[src/rtl/ml_accel_master.sv]
// Bus initiator for the ML accelerator: streams one dot-product job into the
// operand registers, triggers it, polls DONE and returns the result on valid/ready.
module ml_accel_master #(
  parameter int              VEC_LEN     = 4,
  parameter int              ADDR_W      = 6,
  parameter int              DATA_W      = 32,
  parameter logic [ADDR_W-1:0] CTRL_ADDR   = 'h20,
  parameter logic [ADDR_W-1:0] RESULT_ADDR = 'h24,
  parameter logic [ADDR_W-1:0] STATUS_ADDR = 'h28,
  parameter int              DONE_BIT    = 0,
  parameter int              MAX_POLLS   = 255
) (
  input  logic              clk,
  input  logic              rst,
  input  logic              op_valid,
  output logic              op_ready,
  input  logic [DATA_W-1:0] op_data,
  output logic              res_valid,
  input  logic              res_ready,
  output logic [DATA_W-1:0] res_data,
  output logic              res_timeout,
  output logic              busy,
  output logic [ADDR_W-1:0] addr,
  output logic [DATA_W-1:0] w_data,
  output logic              w_en,
  output logic              r_en,
  input  logic [DATA_W-1:0] r_data
);

  localparam int NWORDS = 2 * VEC_LEN;
  localparam int IDX_W  = $clog2(NWORDS) + 1;
  localparam int PCNT_W = ($clog2(MAX_POLLS + 1) > 8) ? $clog2(MAX_POLLS + 1) : 8;

  typedef enum logic [2:0] {
    IDLE, LOAD, TRIG, POLL, POLL_WAIT, RD, RD_WAIT, RESP
  } state_t;

  state_t              state_q;
  logic [IDX_W-1:0]    idx_q;
  logic [PCNT_W-1:0]   poll_q;
  logic                op_ready_q;
  logic                res_valid_q;
  logic                res_timeout_q;
  logic                busy_q;
  logic                w_en_q;
  logic                r_en_q;
  logic [ADDR_W-1:0]   addr_q;
  logic [DATA_W-1:0]   w_data_q;
  logic [DATA_W-1:0]   res_data_q;

  logic                op_fire;
  logic [IDX_W-1:0]    idx_d;
  logic [PCNT_W-1:0]   poll_d;
  logic [ADDR_W-1:0]   idx_addr;

  assign op_fire  = op_valid && op_ready_q;
  assign idx_d    = idx_q + 1'b1;
  assign poll_d   = poll_q + 1'b1;
  assign idx_addr = ADDR_W'({idx_q, 2'b00});

  // Each state names the bus activity presented during it; r_data is sampled
  // in the *_WAIT states, one cycle after the read strobe.
  always_ff @(posedge clk) begin
    if (!rst) begin
      state_q       <= IDLE;
      idx_q         <= '0;
      poll_q        <= '0;
      op_ready_q    <= 1'b0;
      res_valid_q   <= 1'b0;
      res_timeout_q <= 1'b0;
      busy_q        <= 1'b0;
      w_en_q        <= 1'b0;
      r_en_q        <= 1'b0;
      addr_q        <= '0;
      w_data_q      <= '0;
      res_data_q    <= '0;
    end else begin
      w_en_q <= 1'b0;
      r_en_q <= 1'b0;
      case (state_q)
        IDLE: begin
          op_ready_q <= 1'b1;
          if (op_fire) begin
            w_en_q   <= 1'b1;
            addr_q   <= '0;
            w_data_q <= op_data;
            idx_q    <= IDX_W'(1);
            busy_q   <= 1'b1;
            state_q  <= LOAD;
          end
        end
        LOAD: begin
          if (op_fire) begin
            w_en_q   <= 1'b1;
            addr_q   <= idx_addr;
            w_data_q <= op_data;
            idx_q    <= idx_d;
            if (idx_d == IDX_W'(NWORDS)) op_ready_q <= 1'b0;
          end else if (idx_q == IDX_W'(NWORDS)) begin
            w_en_q   <= 1'b1;
            addr_q   <= CTRL_ADDR;
            w_data_q <= DATA_W'(1);
            state_q  <= TRIG;
          end
        end
        TRIG: begin
          r_en_q  <= 1'b1;
          addr_q  <= STATUS_ADDR;
          state_q <= POLL;
        end
        POLL: state_q <= POLL_WAIT;
        POLL_WAIT: begin
          if (r_data[DONE_BIT]) begin
            r_en_q  <= 1'b1;
            addr_q  <= RESULT_ADDR;
            state_q <= RD;
          end else if (poll_d == PCNT_W'(MAX_POLLS)) begin
            poll_q        <= poll_d;
            res_valid_q   <= 1'b1;
            res_timeout_q <= 1'b1;
            res_data_q    <= '0;
            state_q       <= RESP;
          end else begin
            poll_q  <= poll_d;
            r_en_q  <= 1'b1;
            addr_q  <= STATUS_ADDR;
            state_q <= POLL;
          end
        end
        RD: state_q <= RD_WAIT;
        RD_WAIT: begin
          res_data_q    <= r_data;
          res_timeout_q <= 1'b0;
          res_valid_q   <= 1'b1;
          state_q       <= RESP;
        end
        RESP: begin
          if (res_ready) begin
            res_valid_q <= 1'b0;
            busy_q      <= 1'b0;
            op_ready_q  <= 1'b1;
            idx_q       <= '0;
            poll_q      <= '0;
            state_q     <= IDLE;
          end
        end
        default: state_q <= IDLE;
      endcase
    end
  end

  assign op_ready    = op_ready_q;
  assign res_valid   = res_valid_q;
  assign res_data    = res_data_q;
  assign res_timeout = res_timeout_q;
  assign busy        = busy_q;
  assign addr        = addr_q;
  assign w_data      = w_data_q;
  assign w_en        = w_en_q;
  assign r_en        = r_en_q;

endmodule

[config.mk]
export PLATFORM = ihp-sg13g2
export DESIGN_NAME = ml_accel_master
export DESIGN_NICKNAME = d
export VERILOG_FILES = /design/src/rtl/ml_accel_master.sv
export SDC_FILE = /design/constraint.sdc
export NUM_CORES = 1
export LEC_CHECK = 0
export BUFFER_PORTS_ARGS = -buffer_cell sg13g2_buf_2
export CAP_MARGIN = 20
export CORE_MARGIN = 17
export CORE_UTILIZATION = 50
export DETAILED_ROUTE_END_ITERATION = 10
export HOLD_SLACK_MARGIN = 0.12
export PLACE_DENSITY = 0.84
export SYNTH_ARGS = -nofsm -noshare
export SYNTH_HDL_FRONTEND = slang
export SYNTH_SLANG_ARGS = --single-unit
[constraint.sdc]
create_clock -name clk -period 1.5 [get_ports clk]
set_input_delay 0.3 -clock clk [delete_from_list [all_inputs] [get_ports clk]]
set_output_delay 0.3 -clock clk [all_outputs]
set_load 0.03 [all_outputs]
[ihp-sg13g2_excerpts/config.mk]
# Excerpt of ihp-sg13g2/config.mk
# A value set with ?= is a default, which the design's own settings replace.
export DONT_USE_CELLS += \
sg13g2_lgcp_1 \
sg13g2_sighold \
sg13g2_slgcp_1 \
sg13g2_dfrbp_2
export CORE_MARGIN ?= 17.5
export PLACE_DENSITY ?= 0.65
export MIN_ROUTING_LAYER    ?= Metal2
export MAX_ROUTING_LAYER    ?= Metal5
[ihp-sg13g2_excerpts/tech.lef]
# Excerpt of ihp-sg13g2/lef/sg13g2_tech.lef
LAYER Metal2
  TYPE ROUTING ;
  DIRECTION VERTICAL ;
  PITCH 0.48 ;
  WIDTH 0.20 ;
END Metal2
LAYER Metal3
  TYPE ROUTING ;
  DIRECTION HORIZONTAL ;
  PITCH 0.42 ;
  WIDTH 0.20 ;
END Metal3
LAYER Metal4
  TYPE ROUTING ;
  DIRECTION VERTICAL ;
  PITCH 0.48 ;
  WIDTH 0.20 ;
END Metal4
LAYER Metal5
  TYPE ROUTING ;
  DIRECTION HORIZONTAL ;
  PITCH 0.42 ;
  WIDTH 0.20 ;
END Metal5
# Excerpt of ihp-sg13g2/lef/sg13g2_stdcell.lef
SITE CoreSite
  CLASS CORE ;
  SIZE 0.48 BY 3.78 ;
END CoreSite
[ihp-sg13g2_excerpts/setRC.tcl]
# Excerpt of ihp-sg13g2/setRC.tcl
# kohm/um and pF/um, for estimates until the routed wires are extracted.
set_layer_rc -layer Metal2 -resistance 2.53519E-03 -capacitance 1.69121E-04
set_layer_rc -layer Metal3 -resistance 1.54329E-03 -capacitance 1.82832E-04
set_layer_rc -layer Metal4 -resistance 6.31424E-04 -capacitance 1.66454E-04
set_layer_rc -layer Metal5 -resistance 6.84051E-04 -capacitance 8.57431E-05
set_wire_rc -signal -resistance 2.07259E-03 -capacitance 1.73072E-04
set_wire_rc -clock -resistance 2.48603E-03 -capacitance 1.44812E-04
[ihp-sg13g2_excerpts/cells.lib]
/* Parts of the Liberty data used for synthesis and timing (excerpt, values as in the source).
   Cells: for some kinds of gate, the type with the most total area after synthesis of the first
   run. It also covers part of the worst setup path after synthesis of the first run. Some of that
   path's arcs have their delay table, with only the index points near the path's slews and loads.
   Of an arc's conditions, only those that set its delay on the path are kept. Further tables are
   examples, with their first few index points only. Everything else is left out. */
/* ihp-sg13g2/lib/sg13g2_stdcell_typ_1p20V_25C.lib */
library (sg13g2_stdcell_typ_1p20V_25C) {
  delay_model : table_lookup;
  capacitive_load_unit (1,pf);
  leakage_power_unit : "1pW";
  time_unit : "1ns";
  voltage_unit : "1V";
  nom_temperature : 25;
  nom_voltage : 1.2;
  operating_conditions (sg13g2_stdcell_typ_1p20V_25C) {
    process : 1;
    temperature : 25;
    voltage : 1.2;
  }
  power_lut_template (POWER_7x7ds1) {
    variable_1 : input_transition_time;
    variable_2 : total_output_net_capacitance;
  }
  lu_table_template (TIMING_DELAY_7x7ds1) {
    variable_1 : input_net_transition;
    variable_2 : total_output_net_capacitance;
  }
  power_lut_template (passive_POWER_7x1ds1) {
    variable_1 : input_transition_time;
  }
  cell (sg13g2_a22oi_1) {
    area : 10.8486;
    cell_leakage_power : 138.865;
    pin (Y) {
      direction : "output";
      function : "!((A1*A2)+(B1*B2))";
      max_capacitance : 0.3;
      timing () {
        related_pin : "B1";
        timing_sense : negative_unate;
        timing_type : combinational;
        when : "(A1 * !A2)";
        cell_rise (TIMING_DELAY_7x7ds1) {
          index_1 ("0.0186, 0.0966, 0.174");
          index_2 ("0.001, 0.0234, 0.039");
          values ( \
            "0.0570122, 0.189285, 0.279486", \
            "0.0875936, 0.225227, 0.315707", \
            "0.108453, 0.259634, 0.350844" \
          );
        }
      }
      internal_power () {
        related_pin : "B2";
        rise_power (POWER_7x7ds1) {
          index_1 ("0.0186, 0.0966, 0.174");
          index_2 ("0.001, 0.0234, 0.039");
          values ( \
            "0.00281697, 0.00308297, 0.00307013", \
            "0.0025287, 0.00283682, 0.00290259", \
            "0.00258575, 0.00281569, 0.0028064" \
          );
        }
      }
    }
    pin (A1) {
      direction : "input";
      capacitance : 0.00310361;
      rise_capacitance : 0.00308057;
      fall_capacitance : 0.00312665;
    }
    pin (A2) {
      direction : "input";
      capacitance : 0.00309569;
      rise_capacitance : 0.00314706;
      fall_capacitance : 0.00304433;
    }
    pin (B1) {
      direction : "input";
      capacitance : 0.00303787;
      rise_capacitance : 0.00317505;
      fall_capacitance : 0.0029007;
    }
    pin (B2) {
      direction : "input";
      capacitance : 0.00301539;
      rise_capacitance : 0.00307879;
      fall_capacitance : 0.002952;
    }
  }
  cell (sg13g2_buf_16) {
    area : 45.36;
    pin (X) {
      direction : "output";
      function : "A";
      max_capacitance : 4.8;
      timing () {
        related_pin : "A";
        timing_sense : positive_unate;
        timing_type : combinational;
        cell_fall (TIMING_DELAY_7x7ds1) {
          index_1 ("0.0186, 0.0966, 0.174");
          index_2 ("0.001, 0.3744");
          values ( \
            "0.0631229, 0.12956", \
            "0.100157, 0.167888", \
            "0.124746, 0.194519" \
          );
        }
      }
    }
    pin (A) {
      direction : "input";
      capacitance : 0.0170499;
      rise_capacitance : 0.0173358;
      fall_capacitance : 0.016764;
    }
  }
  cell (sg13g2_dfrbpq_1) {
    area : 48.9888;
    cell_leakage_power : 510.516;
    pin (Q) {
      direction : "output";
      function : "IQ";
      max_capacitance : 0.3;
      timing () {
        related_pin : "CLK";
        timing_sense : non_unate;
        timing_type : rising_edge;
        cell_fall (TIMING_DELAY_7x7ds1) {
          index_1 ("0.0186, 0.0966");
          index_2 ("0.001, 0.0234");
          values ( \
            "0.154285, 0.209118", \
            "0.191894, 0.246853" \
          );
        }
      }
    }
    pin (CLK) {
      direction : "input";
      capacitance : 0.00276968;
      rise_capacitance : 0.00296935;
      fall_capacitance : 0.00253673;
      internal_power () {
        rise_power (passive_POWER_7x1ds1) {
          index_1 ("0.0186, 0.0966, 0.174");
          values ( \
            "0.0110468, 0.0106605, 0.0106869" \
          );
        }
      }
    }
    pin (D) {
      direction : "input";
      capacitance : 0.00141962;
      rise_capacitance : 0.00140953;
      fall_capacitance : 0.00142972;
    }
    pin (RESET_B) {
      direction : "input";
      capacitance : 0.00508666;
      rise_capacitance : 0.00509659;
      fall_capacitance : 0.00507838;
    }
    ff (IQ,IQN) {
      clear : "RESET_B'";
      clocked_on : "CLK";
      next_state : "D";
    }
  }
  cell (sg13g2_inv_1) {
    area : 5.4432;
    cell_leakage_power : 63.0032;
    pin (Y) {
      direction : "output";
      function : "!(A)";
      max_capacitance : 0.3;
    }
    pin (A) {
      direction : "input";
      capacitance : 0.00286745;
      rise_capacitance : 0.0029192;
      fall_capacitance : 0.00281571;
    }
  }
  cell (sg13g2_nand2b_1) {
    area : 9.072;
    pin (Y) {
      direction : "output";
      function : "!(!A_N*B)";
      max_capacitance : 0.3;
      timing () {
        related_pin : "A_N";
        timing_sense : positive_unate;
        timing_type : combinational;
        cell_rise (TIMING_DELAY_7x7ds1) {
          index_1 ("0.0966, 0.174");
          index_2 ("0.001, 0.0234");
          values ( \
            "0.0854411, 0.151485", \
            "0.106475, 0.173123" \
          );
        }
      }
    }
    pin (A_N) {
      direction : "input";
      capacitance : 0.00224218;
      rise_capacitance : 0.0022721;
      fall_capacitance : 0.00221226;
    }
    pin (B) {
      direction : "input";
      capacitance : 0.00302537;
      rise_capacitance : 0.00314371;
      fall_capacitance : 0.00290704;
    }
  }
  cell (sg13g2_nor2_1) {
    area : 7.2576;
    cell_leakage_power : 82.9235;
    pin (Y) {
      direction : "output";
      function : "!(A+B)";
      max_capacitance : 0.3;
    }
    pin (A) {
      direction : "input";
      capacitance : 0.00304068;
      rise_capacitance : 0.00301218;
      fall_capacitance : 0.00306918;
    }
    pin (B) {
      direction : "input";
      capacitance : 0.00291906;
      rise_capacitance : 0.00299277;
      fall_capacitance : 0.00284534;
    }
  }
  cell (sg13g2_o21ai_1) {
    area : 9.072;
    cell_leakage_power : 126.64;
    pin (Y) {
      direction : "output";
      function : "!((A1+A2)*B1)";
      max_capacitance : 0.3;
    }
    pin (A1) {
      direction : "input";
      capacitance : 0.00337155;
      rise_capacitance : 0.00346418;
      fall_capacitance : 0.00327892;
    }
    pin (A2) {
      direction : "input";
      capacitance : 0.0033406;
      rise_capacitance : 0.00352754;
      fall_capacitance : 0.00315366;
    }
    pin (B1) {
      direction : "input";
      capacitance : 0.00320963;
      rise_capacitance : 0.00329962;
      fall_capacitance : 0.00311964;
    }
  }
  cell (sg13g2_or4_1) {
    area : 14.5152;
    pin (X) {
      direction : "output";
      function : "(A+B+C+D)";
      max_capacitance : 0.3;
      timing () {
        related_pin : "B";
        timing_sense : positive_unate;
        timing_type : combinational;
        cell_fall (TIMING_DELAY_7x7ds1) {
          index_1 ("0.0186, 0.0966, 0.174");
          index_2 ("0.001, 0.0234");
          values ( \
            "0.181325, 0.268258", \
            "0.207851, 0.294941", \
            "0.227657, 0.315357" \
          );
        }
      }
    }
    pin (A) {
      direction : "input";
      capacitance : 0.00258785;
      rise_capacitance : 0.00260102;
      fall_capacitance : 0.00257468;
    }
    pin (B) {
      direction : "input";
      capacitance : 0.00249715;
      rise_capacitance : 0.00253225;
      fall_capacitance : 0.00246206;
    }
    pin (C) {
      direction : "input";
      capacitance : 0.00246439;
      rise_capacitance : 0.00251537;
      fall_capacitance : 0.00241342;
    }
    pin (D) {
      direction : "input";
      capacitance : 0.00238229;
      rise_capacitance : 0.00248657;
      fall_capacitance : 0.00227801;
    }
  }
}
### Use of the excerpt's cells after synthesis of the first run

Cells by type
* dfrbpq_1: number 89, area 4360.0 µm²
* a22oi_1: number 66, area 716.0 µm²
* nor2_1: number 56, area 406.4 µm²
* inv_1: number 40, area 217.7 µm²
* o21ai_1: number 18, area 163.3 µm²
* buf_16: number 1, area 45.4 µm²
* nand2b_1: number 5, area 45.4 µm²
* or4_1: number 1, area 14.5 µm²
* other types (25): number 117, area 1204.8 µm²
* all cells: number 393, area 7173.5 µm²

### Slew, load and delay along the worst setup path after synthesis of the first run

No wires, ideal clock.

* kind: register to register
* launch clock arrival: 0.0000 ns

Arcs
* dfrbpq_1: timing arc CLK -> Q, transitions rise -> fall, input slew 0.0000 ns, fanout 1, load 0.0168 pF, cell delay 0.1839 ns, output arrival 0.1839 ns
* buf_16: timing arc A -> X, transitions fall -> fall, input slew 0.0597 ns, fanout 9, load 0.0312 pF, cell delay 0.0881 ns, output arrival 0.2719 ns
* or2_1: timing arc A -> X, transitions fall -> fall, input slew 0.0232 ns, fanout 1, load 0.0036 pF, cell delay 0.1018 ns, output arrival 0.3738 ns
* buf_4: timing arc A -> X, transitions fall -> fall, input slew 0.0297 ns, fanout 6, load 0.0176 pF, cell delay 0.0793 ns, output arrival 0.4531 ns
* or4_1: timing arc B -> X, transitions fall -> fall, input slew 0.0288 ns, fanout 2, load 0.0059 pF, cell delay 0.2038 ns, output arrival 0.6569 ns
* a22oi_1: timing arc B1 -> Y, transitions fall -> rise, input slew 0.0513 ns, fanout 4, load 0.0111 pF, cell delay 0.1303 ns, output arrival 0.7872 ns
* nand2b_1: timing arc A_N -> Y, transitions rise -> rise, input slew 0.1340 ns, fanout 1, load 0.0062 pF, cell delay 0.1109 ns, output arrival 0.8981 ns
* a21oi_2: timing arc A2 -> Y, transitions rise -> fall, input slew 0.0560 ns, fanout 1, load 0.0014 pF, cell delay 0.0551 ns, output arrival 0.9532 ns

* data arrival time: 0.9532 ns
* required time: 1.3738 ns
* slack: 0.4206 ns

==> results.cfg, run 1 <==
[yosys]
postSynthAreaPerCell_um2 = 18.3
synth_seq_area_share = 0.608
yosysTopAreaCellShare = 0.608
yosysTopAreaCell = dfrbpq_1
synth.distinct_cells = 33
ys_ff_latch = 89
postSynthCellCount = 393
yosys_warnings = 1
synthTopCellsByArea = dfrbpq_1 61%, a22oi_1 10%, nor2_1 5.7%
syn_area_mm2 = 0.00718

[sta]
setup_viol = 0
fin_setup_tns_ns = 0
drv_fanout = 1
rsz0062_at_grt = no
fin_skew_ns = 0.00788
post-route-period-util = 0.901
fin_hold_ws_ns = 0.138
fin_crit_ns = 1.35
hold_violations = 0
relSlewSlack = 0.842
worstMarginPinSlew_ns = 0.396
max_clock_freq_mhz = 740
maxSlewViolCount = 0

[power_and_ir_drop]
internal-power_w = 0.00422
p_seq_frac = 0.658
ir_drop_uv = 5140
switchingPower_w = 0.000801
p_total_w = 0.00502
p_per_area_mw_per_mm2 = 520
power_switching_share = 0.160
leakagePower_nw = 318
comb_power_share = 0.062
clock_power_share = 0.281

[clocking]
cts_tree = done
cts_buffers = 17
cts_sinks = 89
cts_root_buf = buf_4
clkTransAtPathRegs_ns = 0.04
clockBufferDepth = 2
htreeDepth = 4
post_cts_resized = 0
clock_latency_ns = 0.34

[global_routing]
grt_pass1_wl_mm = 23.7
grt_max_degree = 17
grt_pass1_vias = 3621
grt_overflow = 0
globalRouteTotalUtil = 0.0883
antenna_found_initial = 0

[floorplanning]
io-pin-count = 144
tap_cells = 0
initial_utilization = 0.512
core_mm2 = 0.0140
rows = 31
fp.dieArea_mm2 = 0.0237
die_y_um = 154
die_w_um = 154

[cells_and_area]
fillers = 712
design_area_mm2 = 0.00964
mostFrequentLayoutCell = buf_2
area_delta_synth_final_pct = 34.3
layout_common_cells = 143 x buf_2, 89 x dfrbpq_1, 89 x tiehi, 66 x a22oi_1, 56 x nor2_1
final_layout_size_suffix_gt1_frac = 0.255
n_antenna_cell = 0
finalNetCount = 730

[drt]
post-route-drc-count = 0
vias = 3551
postRouteAntennaNets = 0
drt-wirelength-per-cell_um = 23.5
totalWireLength_mm = 15.7
first_pass_iters = 4
drt-initial-drc-count = 187
wl_metal3_mm = 6.23
metal2_length_mm = 9.09
via_per_inst = 5.32
wl_metal4_um = 343

[flow_run]
cap_violations = 0

[run_status]
violations = max-fanout violations
status = finished with violations

[placement]
gp_congestion = 0.562
dp_hpwl_mm = 12.6
place.port_buffers = 141
place_area_mm2 = 0.00906

[setup_path]
critPathCaptureType = flop
start_kind = flop
crit_fanout = 8
path_class = flop to flop
crit_arrival_ns = 1.57
required_ns = 1.72

[hold_path]
min_path_type = input pin to flop
sequential cells by signal, summed over array words and instances (netlist names):
signal / count
addr: 4
busy: 1
idx_q: 4
op_ready: 1
poll_q: 8
r_en: 1
res_data: 32
res_timeout: 1
res_valid: 1
state_q: 3
w_data: 32
w_en: 1
cells by family after synthesis:
kind of cell              after synthesis  synth area share
AOI/OAI and AO/OA                     110             0.162
other                                   2           0.00202
DFF                                    89             0.608
xor gates and xnor gates                6            0.0121
and+or+nand+nor                       118             0.138
buffers and inverters                  68            0.0787
final timing paths:
check	startpoint	end	slack [ns]	depth (start not counted)
worst max-delay path	state_q[0]	w_data[17]	0.15	6
worst min-delay path	op_data[6]	w_data[6]	0.14	3
worst max register to register	state_q[0]	w_data[17]	0.15	6
worst min register to register	busy	busy	0.29	2
synthesized netlist by cell type:
cell and count:
nor2_2 2, and2_1 5, tiehi 1, nand2b_1 5, xor2_1 4, nor2b_1 1, buf_8 3, tielo 1
or2_1 2, nand2_1 19, dfrbpq_1 89, nor3_2 2, nand3_1 6, buf_16 1, xnor2_1 2, buf_1 11
buf_4 6, a21oi_2 3, and4_1 1, nand4_1 5, or4_1 1, inv_1 40, a21o_1 2, nor3_1 8
nand3b_1 1, a221oi_1 4, nor2_1 56, or3_1 2, o21ai_1 18, a22oi_1 66, buf_2 7, nor4_1 2
a21oi_1 17
metal layers:
layer,track usage,part of all wire,vias up
Metal1,-,-,1884
Metal2,0.241,0.58,1592
Metal3,0.126,0.40,75
Metal4,0,0.022,0
Metal5,0,0,-
timing repair:
item	in CTS	in global routing
setup buffers	0	0
endpoints found under the hold margin	0	9
hold buffers	0	9
setup endpoints to repair	0	0
layout make-up:
cell class | instances | area (um2) | area share
Clock buffer | 17 | 392 | 0.0407
Clock inverter | 7 | 38.1 | 0.00395
Inverter | 40 | 218 | 0.0226
Multi-Input combinational cell | 234 | 2240 | 0.232
Sequential cell | 89 | 4360 | 0.452
Tie cell | 91 | 660 | 0.0685
Timing Repair Buffer | 189 | 1730 | 0.180
power by group through the flow:
stage	combinational, W	sequential [W]	clock (W)
floorplan	0.000113	0.00338	0
global placement	0.000280	0.00333	0
detailed placement	0.000288	0.00334	0
CTS	0.000289	0.00330	0.00144
global route	0.000336	0.00330	0.00153
finish	0.000309	0.00330	0.00141
metrics by stage:
stage | utilization | instances | worst slack [ns]
final | 0.688 | 667 | 0.149
after floorplan | - | 482 | 0.421
after CTS | 0.678 | 658 | 0.133
after global routing | 0.688 | 667 | 0.00583
after detailed placement | 0.647 | 634 | 0.0931
after global placement | 0.647 | 634 | 0.133
critical path, cell delays in order, from the launching register on:
cell and delay (ns):
dfrbpq_1 0.23, inv_1 0.14, nor3_1 0.23, o21ai_1 0.28
buf_1 0.20, a22oi_1 0.12, inv_1 0.05
(Power assumes the default switching activity.)
==> inputs of run 2 (changes only) <==
- CAP_MARGIN: 20 -> 40
- CORE_MARGIN: 17 -> 20
- CTS_CLUSTER_SIZE: unset -> 4
==> run 2 against run 1 <==
  * Cell area is 1.0% lower
  * Die area is 8.0% higher
  * Via count is 0.56% lower
  * Sequential share of layout area is 0.47 points higher
  * The run still ends with max-fanout violations unresolved
  * Combinational power is 4% lower
  * Non-clock buffer count is 3 lower
  * Fmax is 3.3% lower
  * First-iteration DRC count is 10% higher
  * Worst hold slack better by 0.0021 ns
  * Clock skew hardly changed
  * Setup slack worse by 0.047 ns
  * Flip-flop and latch count stayed put
==> results.cfg, run 2 (synthesized netlist as in run 1, its figures left out) <==
[sta]
fin_crit_ns = 1.40
drv_fanout = 1
post-route-period-util = 0.932
max_clock_freq_mhz = 716
fin_setup_tns_ns = 0
rsz0062_at_grt = no
worstMarginPinSlew_ns = 0.393
setup_viol = 0
maxSlewViolCount = 0
hold_violations = 0
fin_skew_ns = 0.00780
relSlewSlack = 0.843

[cells_and_area]
layout_common_cells = 142 x buf_2, 89 x dfrbpq_1, 89 x tiehi, 66 x a22oi_1, 56 x nor2_1
finalNetCount = 727
area_delta_synth_final_pct = 32.9
mostFrequentLayoutCell = buf_2
fin_cells = 664
n_antenna_cell = 0
final_layout_size_suffix_gt1_frac = 0.250

[clocking]
cts_buffers = 17
post-cts-setup-buffers = 0
cts_tree = done
cts_sinks = 89
ctsHoldBuffers = 0
clock_latency_ns = 0.34
post_cts_resized = 0
clkTransAtPathRegs_ns = 0.03
htreeDepth = 4
cts_root_buf = buf_4
clockBufferDepth = 2

[floorplanning]
die_y_um = 160
tap_cells = 0
fp.dieArea_mm2 = 0.0255
rows = 30
die_w_um = 160
initial_utilization = 0.529
core_mm2 = 0.0136
io-pin-count = 144

[drt]
drt-wirelength-per-cell_um = 23.4
vias = 3531
drt-initial-drc-count = 206
totalWireLength_mm = 15.5
first_pass_iters = 4
postRouteAntennaNets = 0
post-route-drc-count = 0
via_per_inst = 5.32

[setup_path]
r2r_setup_slack_ns = 0.10
r2r-end = res_data[3]
critPathCaptureType = flop
path_class = flop to flop
r2r-start = poll_q[0]
required_ns = 1.71
crit_arrival_ns = 1.61
rr_worst_depth = 6
crit_fanout = 8
start_kind = flop

[placement]
dp_hpwl_mm = 12.6
gp_congestion = 0.573
numPlacedInstances = 637
place.port_buffers = 141

[global_routing]
grt_pass1_vias = 3676
grt_pass1_wl_mm = 23.9
grt_max_degree = 17
grt_overflow = 0
globalRouteTotalUtil = 0.0830
antenna_found_initial = 0

[power_and_ir_drop]
leakagePower_nw = 308
comb_power_share = 0.059
clock_power_share = 0.281
p_seq_frac = 0.660
power_switching_share = 0.159
switchingPower_w = 0.000795
p_per_area_mw_per_mm2 = 524
internal-power_w = 0.00421
ir_drop_uv = 5980

[run_status]
status = finished with violations
violations = max-fanout violations

[hold_path]
min_to = w_data[15]
hold_start = op_data[15]
holdPathStages = 3
min_path_type = input pin to flop

[flow_run]
cap_violations = 0
==> run 2: how the worst max path moves through the flow <==
stage	from	to	slack, ns	cells after the start
finish	poll_q[0]	res_data[3]	0.10	6
CTS	poll_q[0]	res_data[3]	0.10	6
global route	poll_q[0]	res_data[24]	0.01	6
global placement	r_data[0]	res_data[19]	0.18	6
detailed placement	r_data[0]	res_data[22]	0.1	6
floorplan	state_q[2]	addr[4]	0.42	7
==> run 2: routing by layer <==
metal	wire length, um	share of wire	vias up	GRT usage
Metal1	-	-	1878	-
Metal2	8410	0.54	1585	0.212
Metal3	6760	0.44	65	0.129
Metal4	343	0.022	3	0
Metal5	22	0.0014	-	0
==> run 2: worst max-delay path: stages, from the launching register on <==
cell      delay [ns]
dfrbpq_1        0.22
nand3b_1        0.19
nor4_1          0.21
o21ai_1         0.27
buf_1           0.19
a22oi_1         0.13
nor2_1          0.06
==> run 2: through the flow <==
stage	utilization	total power, W	instance area (um2)	setup WS, ns	hold slack [ns]
6_report	0.704	0.00500	9540	0.102	0.140
4_1_cts	0.700	0.00502	9490	0.104	0.124
3_3_place_gp	0.669	0.00361	9060	0.177	0.275
5_1_grt	0.704	0.00515	9540	0.00953	0.120
3_5_place_dp	0.669	0.00362	9060	0.0975	0.286
2_1_floorplan	-	0.00349	7820	0.421	0.272
==> run 2: power by group through the flow <==
| stage | Sequential [W] | Combinational, W | Clock [W] |
|---|---|---|---|
| 2_1_floorplan | 0.00338 | 0.000113 | 0 |
| 3_3_place_gp | 0.00333 | 0.000281 | 0 |
| 3_5_place_dp | 0.00333 | 0.000287 | 0 |
| 4_1_cts | 0.00330 | 0.000288 | 0.00144 |
| 5_1_grt | 0.00330 | 0.000328 | 0.00152 |
| 6_report | 0.00330 | 0.000297 | 0.00141 |
==> run 2: final cells by class <==
class                   instances  area, um2
clock buffers                  17        392
inverters                      40        218
multi-input cells             234       2240
clock inverters                 7       38.1
flip-flops and latches         89       4360
tie cells                      91        660
repair buffers                186       1630
fillers                       633       4010
==> inputs of run 3 (changes only) <==
- SETUP_SLACK_MARGIN: unset -> 0.15
==> run 3 against run 2 <==
  * Utilization increased by 0.52 points
  * Clock power about the same
  * Clock skew decreased by 0.00074 ns
  * Flip-flop and latch count unchanged
  * Largest cell class unchanged
  * Combinational power increased by 1%
  * Setup slack improved by 0.13 ns
  * Register-to-register slack improved by 0.13 ns
  * Final cell count increased by 0.90%
  * Sequential power about the same
  * The flow still finishes with violations (max-fanout violations)
  * Highest routed layer is now Metal4
  * Via count increased by 0.37%
==> results.cfg, run 3 (synthesized netlist as in run 1, its figures left out) <==
[cells_and_area]
area_delta_synth_final_pct = 33.9
final_layout_size_suffix_gt1_frac = 0.254
mostFrequentLayoutCell = buf_2
design_area_mm2 = 0.00961
layout_common_cells = 143 x buf_2, 89 x dfrbpq_1, 89 x tiehi, 66 x a22oi_1, 56 x nor2_1
n_antenna_cell = 0
finalNetCount = 733

[sta]
maxSlewViolCount = 0
fin_skew_ns = 0.00705
fin_crit_ns = 1.27
rsz0062_at_grt = no
relSlewSlack = 0.890
fin_hold_ws_ns = 0.140
fin_setup_tns_ns = 0
drv_fanout = 1
max_clock_freq_mhz = 788
setup_viol = 0
hold_violations = 0
worstMarginPinSlew_ns = 0.277
post-route-period-util = 0.846

[clocking]
htreeDepth = 4
cts_buffers = 17
cts_tree = done
cts_sinks = 89
clkTransAtPathRegs_ns = 0.04
clockBufferDepth = 2
clock_latency_ns = 0.34
cts_root_buf = buf_4

[setup_path]
cpMaxStageDelayCell = dfrbpq_1
start_kind = flop
critical_path_depth = 7
slowest_delay_ns = 0.22
crit_arrival_ns = 1.49
critPathCaptureType = flop
crit_family = simple AND/OR/NAND/NOR gates
path_buf_inv = 2
rr_worst_depth = 7
crit_fanout = 8
critPathMostFrequentCell = buf_1
r2r_setup_slack_ns = 0.23
required_ns = 1.72
worstPathCellList = nand3b_1 > nor4_2 > o21ai_1 > buf_1 > buf_1 > a22oi_1 > nor2_1
path_class = flop to flop

[global_routing]
antenna_found_initial = 0
globalRouteTotalUtil = 0.0832
grt_max_degree = 17
grt_pass1_wl_mm = 24.0
grt_pass1_vias = 3687
grt_overflow = 0

[placement]
place.port_buffers = 141
place_area_mm2 = 0.00906
dp_hpwl_mm = 12.6
gp_congestion = 0.573

[run_status]
status = finished with violations
violations = max-fanout violations

[drt]
via_per_inst = 5.29
postRouteAntennaNets = 0
drt-wirelength-per-cell_um = 23.3
first_pass_iters = 4
drt-initial-drc-count = 220
vias = 3544
post-route-drc-count = 0
totalWireLength_mm = 15.6

[power_and_ir_drop]
ir_drop_uv = 5980
leakagePower_nw = 306
p_per_area_mw_per_mm2 = 521

[hold_path]
holdPathStages = 3
min_path_type = input pin to flop

[floorplanning]
die_w_um = 160
tap_cells = 0
initial_utilization = 0.529
die_y_um = 160
io-pin-count = 144
fp.dieArea_mm2 = 0.0255
core_mm2 = 0.0136
rows = 30

[flow_run]
cap_violations = 0
run 3: final cells by class:
cell class                 instances  area (um2)
clock buffer                      17         392
clock inverter                     7        38.1
fill                             623        3940
inverter                          40         218
multi-input combinational        234        2260
sequential                        89        4360
tie                               91         660
timing repair buffer             192        1690
run 3: path summary, 6_finish.rpt:
| kind | start | to |
|---|---|---|
| setup / recovery | poll_q[0] | res_data[4] |
| setup reg to reg | poll_q[0] | res_data[4] |
| hold / removal | op_data[15] | w_data[15] |
| hold reg to reg | res_timeout | res_timeout |
run 3: stage by stage:
stage | setup WS (ns) | utilization | power [W] | std cells
6_report | 0.231 | 0.709 | 0.00501 | 670
5_1_grt | 0.147 | 0.709 | 0.00515 | 670
4_1_cts | 0.192 | 0.702 | 0.00502 | 664
3_5_place_dp | 0.0975 | 0.669 | 0.00362 | 637
3_3_place_gp | 0.177 | 0.669 | 0.00361 | 637
2_1_floorplan | 0.421 | - | 0.00349 | 482
run 3: metal layers:
layer	up-vias	global-route usage	routed length (um)	share of wire
Metal2	1601	0.214	8570	0.55
Metal4	0	0	281	0.018
Metal1	1889	-	-	-
Metal3	54	0.129	6780	0.43
Metal5	-	0	0	0
run 3: report_power, final:
part           total [W]  internal, W  switching [W]
clock network    0.00141     0.000818       0.000591
registers        0.00330      0.00328      0.0000223
logic           0.000301     0.000114       0.000187
run 3: worst reg2reg max path, stage delays in order (launching register included):
cell      delay (ns)
dfrbpq_1        0.22
nand3b_1        0.22
nor4_2          0.16
o21ai_1         0.12
buf_1           0.11
buf_1           0.15
a22oi_1         0.13
nor2_1          0.05
run 3: what timing repair did:
action | in CTS | in global routing
hold buffers | 0 | 3
pin swaps | 1 | 1
gates cloned | 0 | 0
setup buffers | 3 | 3
setup endpoints to repair | 22 | 29
hold endpoints to repair | 0 | 3
gates resized for setup | 0 | 2
